==> src/rtl/fifo_check_arbiter.sv <==
// ============================================================================
// fifo_check_arbiter : round-robin arbiter for the line-buffer FIFO check port
// Revision 1.0
// ============================================================================
`default_nettype none

module fifo_check_arbiter #(
   parameter int NUM_REQ        = 4,
   parameter int DATA_WIDTH     = 32,
   parameter int TIMEOUT_CYCLES = 64,
   parameter int TO_WIDTH       = 7
) (
   input  logic                          clk,
   input  logic                          rst,
   input  logic [NUM_REQ-1:0]            req_i,
   input  logic [NUM_REQ*DATA_WIDTH-1:0] req_dat_i,
   output logic [NUM_REQ-1:0]            gnt_o,
   output logic                          done_o,
   output logic                          hit_o,
   output logic                          busy_o,
   output logic                          timeout_err_o,
   input  logic                          ff_empty_i,
   output logic                          ff_check_req_o,
   output logic [DATA_WIDTH-1:0]         ff_check_dat_o,
   input  logic                          ff_check_res_i,
   input  logic                          ff_check_vld_i
);

   localparam int IDX_W = (NUM_REQ > 1) ? $clog2(NUM_REQ) : 1;

   typedef enum logic [1:0] {
      S_IDLE  = 2'd0,
      S_ISSUE = 2'd1,
      S_WAIT  = 2'd2,
      S_RESP  = 2'd3
   } state_t;

   state_t                state_q, state_d;
   logic [NUM_REQ-1:0]    gnt_q, gnt_d;
   logic                  hit_q, hit_d;
   logic                  terr_q, terr_d;
   logic [TO_WIDTH-1:0]   cnt_q, cnt_d;
   logic [IDX_W-1:0]      last_q, last_d;
   logic [DATA_WIDTH-1:0] dat_q, dat_d;

   logic [DATA_WIDTH-1:0] w_dat [NUM_REQ];
   logic                  w_win_vld;
   logic [IDX_W-1:0]      w_win_idx;

   generate
      for (genvar g = 0; g < NUM_REQ; g++) begin : g_unpack
         assign w_dat[g] = req_dat_i[g*DATA_WIDTH +: DATA_WIDTH];
      end
   endgenerate

   // Search upward from the requester after the last winner, wrapping once.
   always_comb begin
      int k;
      w_win_vld = 1'b0;
      w_win_idx = '0;
      k         = 0;
      for (int i = 0; i < NUM_REQ; i++) begin
         k = (int'(last_q) + 1 + i) % NUM_REQ;
         if (!w_win_vld && req_i[IDX_W'(k)]) begin
            w_win_vld = 1'b1;
            w_win_idx = IDX_W'(k);
         end
      end
   end

   always_comb begin
      state_d = state_q;
      gnt_d   = gnt_q;
      hit_d   = hit_q;
      terr_d  = terr_q;
      cnt_d   = cnt_q;
      last_d  = last_q;
      dat_d   = dat_q;
      case (state_q)
         S_IDLE: begin
            if (w_win_vld) begin
               gnt_d   = NUM_REQ'(1) << w_win_idx;
               dat_d   = w_dat[w_win_idx];
               last_d  = w_win_idx;
               hit_d   = 1'b0;
               state_d = ff_empty_i ? S_RESP : S_ISSUE;
            end
         end
         S_ISSUE: begin
            cnt_d   = '0;
            state_d = S_WAIT;
         end
         S_WAIT: begin
            // A valid response in the last allowed cycle beats the timeout.
            if (ff_check_vld_i) begin
               hit_d   = ff_check_res_i;
               state_d = S_RESP;
            end else if (cnt_q == TO_WIDTH'(TIMEOUT_CYCLES - 1)) begin
               hit_d   = 1'b0;
               terr_d  = 1'b1;
               state_d = S_RESP;
            end else begin
               cnt_d = cnt_q + TO_WIDTH'(1);
            end
         end
         S_RESP: begin
            gnt_d   = '0;
            state_d = S_IDLE;
         end
         default: state_d = S_IDLE;
      endcase
   end

   always_ff @(posedge clk or posedge rst) begin
      if (rst) begin
         state_q <= S_IDLE;
         gnt_q   <= '0;
         hit_q   <= 1'b0;
         terr_q  <= 1'b0;
         cnt_q   <= '0;
         last_q  <= IDX_W'(NUM_REQ - 1);
         dat_q   <= '0;
      end else begin
         state_q <= state_d;
         gnt_q   <= gnt_d;
         hit_q   <= hit_d;
         terr_q  <= terr_d;
         cnt_q   <= cnt_d;
         last_q  <= last_d;
         dat_q   <= dat_d;
      end
   end

   assign gnt_o          = gnt_q;
   assign done_o         = (state_q == S_RESP);
   assign hit_o          = hit_q;
   assign busy_o         = (state_q != S_IDLE);
   assign timeout_err_o  = terr_q;
   assign ff_check_req_o = (state_q == S_ISSUE);
   assign ff_check_dat_o = dat_q;

endmodule

`default_nettype wire

==> config.mk <==
export PLATFORM = ihp-sg13g2
export DESIGN_NAME = fifo_check_arbiter
export DESIGN_NICKNAME = d
export VERILOG_FILES = /design/src/rtl/fifo_check_arbiter.sv
export SDC_FILE = /design/constraint.sdc
export NUM_CORES = 1
export LEC_CHECK = 0
export BUFFER_PORTS_ARGS = -buffer_cell sg13g2_buf_2
export CAP_MARGIN = 30
export CORE_MARGIN = 25
export CORE_UTILIZATION = 40
export DETAILED_ROUTE_END_ITERATION = 7
export GPL_ROUTABILITY_DRIVEN = 0
export PLACE_DENSITY = 0.66
export SLEW_MARGIN = 20
export SYNTH_ARGS = -nofsm -noshare
export SYNTH_HDL_FRONTEND = slang
export SYNTH_SLANG_ARGS = --single-unit
==> constraint.sdc <==
create_clock -name clk -period 1.5 [get_ports clk]
set_input_delay 0 -clock clk [delete_from_list [all_inputs] [get_ports clk]]
set_output_delay 0 -clock clk [all_outputs]
set_load 0.03 [all_outputs]
---- After elaboration in Yosys (flattened, before gate mapping) ----
Index checks and enable logic that the tools add are counted.
operators by class
  add/subtract/negate cells ............... 5
  order comparisons ....................... 5
  eq/ne operators ......................... 8
  shift operators ......................... 1
  mux-type cells .......................... 37
  bitwise operators ....................... 2
  reductions and logical operators ........ 17
operators by type and width
  cell                                                                   count
  32-bit binary-select mux with 2-bit select                             1
  32-bit two-way mux                                                     2
  2-bit by 4-bit < comparator with 1-bit output (second input constant)  4
  2-bit two-way mux                                                      8
  1-bit two-way mux                                                      15
  7-bit two-way mux                                                      2
  7-bit case mux with 2 select lines                                     1
  3-bit AND reduction                                                    3
  1-bit binary-select mux with 2-bit select                              4
  2-bit case mux with 4 select lines                                     1
  4-bit case mux with 2 select lines                                     1
  2-bit nonzero test                                                     4
  7-bit by 1-bit adder with 7-bit output (second input constant)         1
  7-bit by 6-bit == test with 1-bit output (second input constant)       1
  2-bit adder (second input constant)                                    3
  2-bit inequality test (second input constant)                          3
  2-bit AND reduction                                                    3
  2-bit == test (second input constant)                                  2
  4-bit two-way mux                                                      1
  1-bit by 2-bit left shift with 4-bit output (first input constant)     1
  3-bit greater-or-equal comparator (second input constant)              1
  1-bit logical AND                                                      3
  1-bit logical NOT                                                      3
  3-bit inequality test (second input constant)                          1
  6 further kinds                                                        6
word-level totals
  register bits after elaboration ......... 49
  input bits .............................. 137
  output and inout port bits .............. 41
  word-level logic and storage cells ...... 82

---- Depth between registers and ports, before layout ----
Gate-level depths: netlist (run 1).
  depth in word-level cells ............... 18
  depth in mapped cells ................... 9
  depth with buffers taken out ............ 5

---- Least setup slack after synthesis (run 1) ----
OpenSTA, ideal clock, no wires.
  kind .................................... register to register
  from .................................... register last_q[1]
  to ...................................... register dat_q[10] (netlist: ff_check_dat_o[10])
  arrival ................................. 0.935 ns
  path slack .............................. 0.437 ns
  cell stages (with the launch flop) ...... 9
  period minus slack after synthesis ...... 1.063 ns
  cell sequence ........................... dfrbpq_1 buf_8 mux2_1 buf_8 buf_4 a221oi_1 o21ai_1 a21o_1 a22oi_1
between the ends
  word-level cells in the longest chain between the ends .. 18
  elaborated cells on any way between the ends .. 35
  classes of those cells .................. add/sub: 4; mux: 23; bitwise: 1; reduce/logical: 7
RTL lines
  what                                                                  RTL line  source
  start, declared                                                       43        logic [IDX_W-1:0] last_q, last_d;
  start signal, assigned                                                121       last_q <= IDX_W'(NUM_REQ - 1);
  start signal, assigned                                                129       last_q <= last_d;
  2-bit by 1-bit adder with 2-bit output (*)                            63        k = (int'(last_q) + 1 + i) % NUM_REQ;
  parallel branches: the longest is 17 deep, another holds 2-bit adder  --
  end signal, assigned                                                  130       dat_q <= dat_d;
  end, declared                                                         44        logic [DATA_WIDTH-1:0] dat_q, dat_d;
Mark *: on every way between the ends. The select of a mux whose other input is x is not followed.
A chain may end at the register's enable or synchronous reset.

---- Worst setup path after layout (run 1) ----
  from .................................... register last_q[1]
  to ...................................... register dat_q[16] (netlist: ff_check_dat_o[16])
The elaborated chain is that of the path after synthesis.

==> PnR_summary.wiki, run 1 <==
{| class="wikitable"
! Metric !! Value
|-
| Vias || 5,049
|-
| Netlist Area Pre-Place || 0.00764 mm2
|-
| Number of standard cells after synthesis || 540
|-
| Ratio of total power to cell area || 679 mW/mm2
|-
| Count of nets after finishing || 937
|-
| Max-cap violations || 0
|-
| Total placed cells including tap cells || 748
|-
| Total detailed-routing wirelength || 23.7 mm
|-
| GRT Overall Usage || 8.67%
|-
| Post-synthesis register bit count || 49
|-
| CP arrival || 1.53 ns
|-
| Maximum fanout along the worst path || 8
|-
| Type of the setup path with the least slack || reg2reg
|-
| Period utilization || 95.0%
|-
| Total setup buffers inserted after CTS || 0
|-
| CTS H-tree depth || 3
|-
| Via count of the first global-routing pass || 5,010
|-
| Total placed instance area || 0.00918 mm2
|-
| Tightest slew margin relative to the limit || 87.7%
|-
| DIE WIDTH || 188 um
|-
| TritonCTS Sinks || 49
|-
| Category of the worst setup path launch point || register
|-
| Synth warn || 1
|-
| Well-Tap Cells || 0
|-
| Maximum number of pins on one net before global-route repair || 9
|-
| Minimum period implied by the final worst setup slack || approximately 1.4 ns
|-
| Seq. cell area || 0.00240 mm2
|-
| Starting utilization of the core area || around 41%
|-
| Top flip-flop cell by instance count after synthesis || dfrbpq_1
|-
| Number of distinct library cells after synthesis || 30
|-
| Std cell rows || 36
|-
| Fin. max-slew vios || 0
|-
| Via density per instance || 6.27
|-
| Die footprint || 0.0354 mm2
|-
| Global-route wire length before repair || approximately 35 mm
|-
| Fraction of the yosys area taken by sequential cells || 31.4%
|-
| Worst VDD drop || 7930 uV
|-
| CP Data Required Time || between 1.5 and 2 ns
|-
| TritonRoute pass-1 iters || 5
|-
| Half-perimeter wire length after detailed placement || 19.2 mm
|-
| Antenna diode count || 0
|-
| Slew at the pin closest to its max-slew limit || 0.309 ns
|-
| Vert. Die Dim || 188 um
|-
| Final standard cell count with taps included and fillers excluded || 805
|-
| Clock transition at the registers of the reported paths || 0.06 ns
|-
| Number of max-fanout violations in the final report || 0
|-
| TritonCTS clock tree || built
|-
| Number of cells traversed by the worst register-to-register path || 7
|-
| Number of buffers added by the clock tree synthesis step || 9
|-
| Final hold violation count || 0
|-
| Worst slack at placement || 0.0916 ns
|-
| Count of endpoints failing setup in the final report || 0
|-
| Critical Path End Type || register
|-
| Total Negative Setup Slacks || 0 ns
|-
| Area taken by multi-input logic gates || 0.00412 mm2
|-
| Area delta synth->final || 31.2%
|-
| CP Capture Point || ff_check_dat_o[16]
|-
| Post-Synthesis Mean Instance Area || 14.1 um2
|-
| CP Launch Point || last_q[1]
|-
| Buffer depth of the longest clock path || 2
|-
| Static Leak || 601 nW
|-
| Worst Setup Slack, final || roughly 0.075 ns
|-
| Total nets after synthesis || between 600 and 700
|-
| I/O pin cnt || around 180
|-
| Number of filler cells placed in the layout || 1,098
|-
| Setup repair after global routing missed its margin || false
|-
| Fmax || 0.702 GHz
|-
| Run status || finished clean
|-
| Initial antenna violation count || 0
|-
| Post-route DRC || 0
|-
| Worst-skew pair later-pin latency || 0.24 ns
|-
| Avg WL per Cell || 29.4 um
|-
| Root Buffer Master || buf_4
|-
| Ratio of cells with drive above 1 in the final layout || 25.3%
|-
| Standard cell core area || 0.0187 mm2
|-
| Destination of the worst register-to-register timing path || ff_check_dat_o[16]
|-
| Drt initial violations || ~430
|-
| Cell area after layout || 0.0100 mm2
|-
| FF-to-FF Start || last_q[1]
|-
| Input/output buffers || 177
|-
| Worst clock skew on the final layout || 0.00769 ns
|-
| Count of nets left with antenna violations after detail routing || 0
|-
| Hold WC Path Type || in2reg
|-
| Setup slack on the worst flop-to-flop path || 0.07 ns
|-
| Overall overflow remaining after global route || 0
|}
cells in the final DEF (no fill, tap or decap), types with 2 or more instances in the layout:
master | netlist | routed
o21ai_1 | 49 | 49
a22oi_1 | 33 | 33
buf_4 | 18 | 10
a21oi_1 | 6 | 6
a221oi_1 | 77 | 77
nor2_1 | 17 | 17
dfrbpq_1 | 49 | 49
or2_1 | 4 | 4
mux2_1 | 4 | 4
nand3_1 | 8 | 8
nand2b_1 | 27 | 27
and2_1 | 26 | 26
and3_1 | 32 | 32
nor2b_1 | 24 | 24
buf_1 | 17 | 83
dlygate4sd3_1 | 0 | 41
buf_2 | 18 | 186
buf_8 | 11 | 2
nor4_1 | 2 | 2
nand2b_2 | 2 | 2
nor3_1 | 3 | 3
a21o_1 | 36 | 36
inv_1 | 57 | 64
nand2_1 | 13 | 13
registers in the layout, summed over array words and instances (netlist names):
signal	count
gnt_o	4
cnt_q	7
ff_check_dat_o	32
timeout_err_o	1
last_q	2
hit_o	1
state_q	2
kinds of logic after synthesis:
family	count (synthesis)	share of synthesized area (%)
AOI/OAI and AO/OA	202	32.0
and+or+nand+nor	164	20.9
buffers and inverters	121	14.6
DFF	49	31.4
muxes	4	0.950
per-stage QoR:
stage / total power [mW] / hold WS [ns] / utilization, %
5_1_grt: 7.26 / 0.000746 / 53.6
2_1_floorplan: 5.26 / 0.120 / -
4_1_cts: 6.80 / 0.000495 / 52.9
6_report: 6.80 / 0.0120 / 53.6
3_5_place_dp: 6.18 / 0.192 / 49.1
3_3_place_gp: 6.09 / 0.187 / 49.1
synth_stat cells (2+ instances only):
cell type  number  area [um2]
nor2b_1        24         218
nand2_1        13        94.3
buf_4          18         261
buf_8          11         259
nand2b_2        2        29.0
buf_1          17         123
o21ai_1        49         445
nor3_1          3        27.2
dfrbpq_1       49        2400
nor2_1         17         123
nand3_1         8        72.6
a21oi_1         6        54.4
a22oi_1        33         358
or2_1           4        36.3
inv_1          57         310
a221oi_1       77        1120
and2_1         26         236
a21o_1         36         457
mux2_1          4        72.6
and3_1         32         406
nor4_1          2        21.8
nand2b_1       27         245
buf_2          18         163
critical path, cell delays in order, from the launching register on:
cell and delay [ns]:
dfrbpq_1 0.25, nand2b_1 0.13, nand2b_1 0.08, a221oi_1 0.18
buf_2 0.21, buf_1 0.21, a221oi_1 0.14, a22oi_1 0.10
cell type report:
class	instances	share of cell area [%]
Timing Repair Buffer	313	30.2
Clock inverter	7	0.380
Inverter	57	3.10
Multi-Input combinational cell	370	41.1
Clock buffer	9	1.30
Sequential cell	49	24.0
how the worst min path moves through the flow:
stage | from | end | slack (ns) | cells past startpoint
6_report | req_dat_i[74] | ff_check_dat_o[10] | 0.01 | 3
2_1_floorplan | ff_empty_i | state_q[1] | 0.12 | 2
3_5_place_dp | ff_empty_i | state_q[1] | 0.19 | 3
5_1_grt | req_dat_i[14] | ff_check_dat_o[14] | 0.0007 | 4
4_1_cts | req_dat_i[2] | ff_check_dat_o[2] | 0.0005 | 4
3_3_place_gp | ff_empty_i | state_q[1] | 0.19 | 3
repair_timing:
action                                 CTS  global route
setup endpoints to repair                0            18
gates resized for setup                  0             3
hold buffers                            33             8
endpoints found under the hold margin   22             6
power breakdown:
| part | total [mW] | switching (mW) | internal [mW] |
|---|---|---|---|
| Combinational | 3.51 | 2.08 | 1.43 |
| Clock | 0.553 | 0.317 | 0.236 |
| Sequential | 2.73 | 0.204 | 2.53 |
| Total | 6.80 | 2.60 | 4.19 |
per-layer routing:
layer / up-vias / routed length (um) / track usage [%]
Metal4: 0 / 1300 / 0.545
Metal3: 181 / 9710 / 12.8
Metal2: 2337 / 12700 / 22.5
Metal5: - / 0 / 0
Metal1: 2531 / - / -
Note: power is estimated with default switching activity, not from simulation.
==> run 2: changes to the inputs <==
--- a/config.mk
+++ b/config.mk
@@ -11,7 +11,8 @@
 export CORE_UTILIZATION = 40
 export DETAILED_ROUTE_END_ITERATION = 7
 export GPL_ROUTABILITY_DRIVEN = 0
-export PLACE_DENSITY = 0.66
+export PLACE_DENSITY = 0.77
+export RECOVER_POWER = 100
 export SLEW_MARGIN = 20
 export SYNTH_ARGS = -nofsm -noshare
 export SYNTH_HDL_FRONTEND = slang
==> run 2 against run 1 <==
Critical path depth unchanged. Clock skew rose by 0.0043 ns. Sequential share of layout area fell by 0.38 points. Sequential cell count did not move. Total power is essentially flat. Fmax grew 1.1%. Register-to-register slack better by 0.02 ns. Largest cell class unchanged. Largest power group unchanged.
==> PnR_summary.wiki, run 2 (synthesis results as in run 1) <==
{| class="wikitable"
! Metric !! Value
|-
| Highest-count cells in the layout ignoring fill and taps || buf_2, buf_1, a221oi_1 (unchanged)
|-
| Antenna diode count || 0 (unchanged)
|-
| Clock transition at the registers of the reported paths || 0.06 ns (about the same)
|-
| Critical Path End Type || register (unchanged)
|-
| Std cell rows || 36 (unchanged)
|-
| Period utilization || 94.0% (was 95.0%)
|-
| GRT Overall Usage || 9.07% (was 8.67%)
|-
| Setup repair after global routing missed its margin || false (unchanged)
|-
| Fin. max-slew vios || 0 (unchanged)
|-
| Overall overflow remaining after global route || 0 (unchanged)
|-
| Hold path startpoint || req_dat_i[92] (was req_dat_i[74])
|-
| Commonest non-fill, non-tap cell in the layout || buf_2 (unchanged)
|-
| Via count of the first global-routing pass || 5,072 (was 5,010)
|-
| Count of nets left with antenna violations after detail routing || 0 (unchanged)
|-
| Worst Hold Slack || 0.0170 ns (was 0.0120 ns)
|-
| Ratio of cells with drive above 1 in the final layout || 19.5% (was 25.3%)
|-
| CP Launch Point || last_q[1] (unchanged)
|-
| Total Negative Setup Slacks || 0 ns (unchanged)
|-
| CTS H-tree depth || 3 (unchanged)
|-
| Initial antenna violation count || 0 (unchanged)
|-
| Worst slack at placement || 0.0469 ns (was 0.0916 ns)
|-
| FF-to-FF Start || last_q[1] (unchanged)
|-
| Cell area after layout || 0.0102 mm2 (was 0.0100 mm2)
|-
| Tightest slew margin relative to the limit || 81.2% (was 87.7%)
|-
| Number of buffers added by the clock tree synthesis step || 9 (unchanged)
|-
| Minimum period implied by the final worst setup slack || 1.41 ns (was 1.43 ns)
|-
| Worst VDD drop || 7330 uV (was 7930 uV)
|-
| Run status || finished clean (unchanged)
|-
| Fmax || 0.709 GHz (was 0.702 GHz)
|-
| Flip-flop count of the largest register after layout || 32 (unchanged)
|-
| Buffer depth of the longest clock path || 2 (unchanged)
|-
| Total placed cells including tap cells || 745 (was 748)
|-
| Final hold violation count || 0 (unchanged)
|-
| Input/output buffers || 177 (unchanged)
|-
| Ratio of total power to cell area || 667 mW/mm2 (was 679 mW/mm2)
|-
| Root Buffer Master || buf_4 (unchanged)
|-
| Total detailed-routing wirelength || 24.9 mm (was 23.7 mm)
|-
| Max-cap violations || 0 (unchanged)
|-
| Hold WC Path Type || in2reg (unchanged)
|-
| Worst Setup Slack, final || 0.0904 ns (was 0.0747 ns)
|-
| Total placed instance area || 0.00915 mm2 (was 0.00918 mm2)
|-
| Well-Tap Cells || 0 (unchanged)
|-
| Drt initial violations || 602 (was 433)
|-
| Slew at the pin closest to its max-slew limit || 0.470 ns (was 0.309 ns)
|-
| Half-perimeter wire length after detailed placement || 19.7 mm (was 19.2 mm)
|-
| Final standard cell count with taps included and fillers excluded || 822 (was 805)
|-
| Part of the total power dissipated in sequential elements || 40.5% (was 40.2%)
|-
| Combinational share of power || 51.1% (was 51.7%)
|-
| Starting utilization of the core area || 40.9% (unchanged)
|-
| Reported net switching power || 2.67 mW (was 2.60 mW)
|-
| TritonCTS clock tree || built (unchanged)
|-
| Avg WL per Cell || 30.3 um (was 29.4 um)
|-
| CP arrival || 1.52 ns (was 1.53 ns)
|-
| Count of endpoints failing setup in the final report || 0 (unchanged)
|-
| Vias || 5,336 (was 5,049)
|-
| Fraction of the core area covered by cells at the end of the flow || 54.5% (was 53.6%)
|-
| Die footprint || 0.0354 mm2 (unchanged)
|-
| TritonCTS Sinks || 49 (unchanged)
|-
| Number of max-fanout violations in the final report || 0 (unchanged)
|-
| I/O pin cnt || 178 (unchanged)
|-
| Worst clock skew on the final layout || 0.0120 ns (was 0.00769 ns)
|-
| Via density per instance || 6.49 (was 6.27)
|-
| Worst-skew pair later-pin latency || 0.25 ns (was 0.24 ns)
|-
| Setup slack on the worst flop-to-flop path || 0.09 ns (was 0.07 ns)
|-
| DIE WIDTH || 188 um (unchanged)
|-
| Clock network fraction of total power || 8.4% (was 8.1%)
|-
| Switching share of power || 39.3% (was 38.3%)
|-
| CP Data Required Time || 1.61 ns (about the same)
|-
| Area delta synth->final || 33.4% (was 31.2%)
|-
| P_int || 4.13 mW (was 4.19 mW)
|-
| Category of the worst setup path launch point || register (unchanged)
|-
| TritonRoute pass-1 iters || 6 (was 5)
|-
| Global-route wire length before repair || 36.7 mm (was 35.3 mm)
|-
| Maximum fanout along the worst path || 8 (unchanged)
|-
| Post-route DRC || 0 (unchanged)
|-
| Count of nets after finishing || 954 (was 937)
|-
| Maximum number of pins on one net before global-route repair || 9 (unchanged)
|-
| Type of the setup path with the least slack || reg2reg (unchanged)
|-
| Vert. Die Dim || 188 um (unchanged)
|-
| Overall power of the completed layout || 6.79 mW (was 6.80 mW)
|-
| Standard cell core area || 0.0187 mm2 (unchanged)
|-
| Static Leak || 595 nW (was 601 nW)
|}
## run 2: cell count changes in the layout (fill, tap and decap cells not counted), sizes merged
| cell | change |
|---|---|
| dlygate4sd3 | +16 |
| buf | +1 |
## run 2: cell type report
class	instances	area, um2
repair buffers	330	3210
flip-flops and latches	49	2400
inverters	57	310
clock inverters	7	38.1
fillers	1076	8490
multi-input cells	370	4100
clock buffers	9	131
## run 2: power groups by stage
stage | sequential (mW) | combinational (mW) | clock [mW]
floorplan | 3.12 | 2.14 | 0
finish | 2.75 | 3.47 | 0.568
global placement | 2.75 | 3.31 | 0
detailed placement | 2.77 | 3.45 | 0
CTS | 2.75 | 3.54 | 0.584
global route | 2.79 | 3.81 | 0.633
## run 2: worst paths after layout
kind	end	cells after the start
setup / recovery	ff_check_dat_o[7]	7
hold / removal	ff_check_dat_o[28]	3
setup reg to reg	ff_check_dat_o[7]	7
hold reg to reg	timeout_err_o	1
max in group asynchronous	ff_check_dat_o[12]	4
min in group asynchronous	last_q[1]	2
## run 2: per-layer routing
| layer | vias up | global-route usage (%) | routed length (um) |
|---|---|---|---|
| Metal1 | 2569 | - | - |
| Metal2 | 2428 | 24.3 | 12900 |
| Metal3 | 334 | 12.8 | 9940 |
| Metal4 | 5 | 0.620 | 2040 |
| Metal5 | - | 0 | 17 |
## run 2: critical path, stage by stage, from the launching register on
cell and delay (ns):
dfrbpq_2 0.23, mux2_1 0.22, buf_1 0.15, buf_1 0.15, a221oi_1 0.21, o21ai_1 0.11
a21o_1 0.14, a22oi_1 0.08
## run 2: repair_timing
item / 4_1_cts / 5_1_grt
hold buffers: 53 / 4
gates resized for setup: 0 / 3
setup buffers: 0 / 4
setup endpoints to repair: 0 / 15
endpoints found under the hold margin: 32 / 3
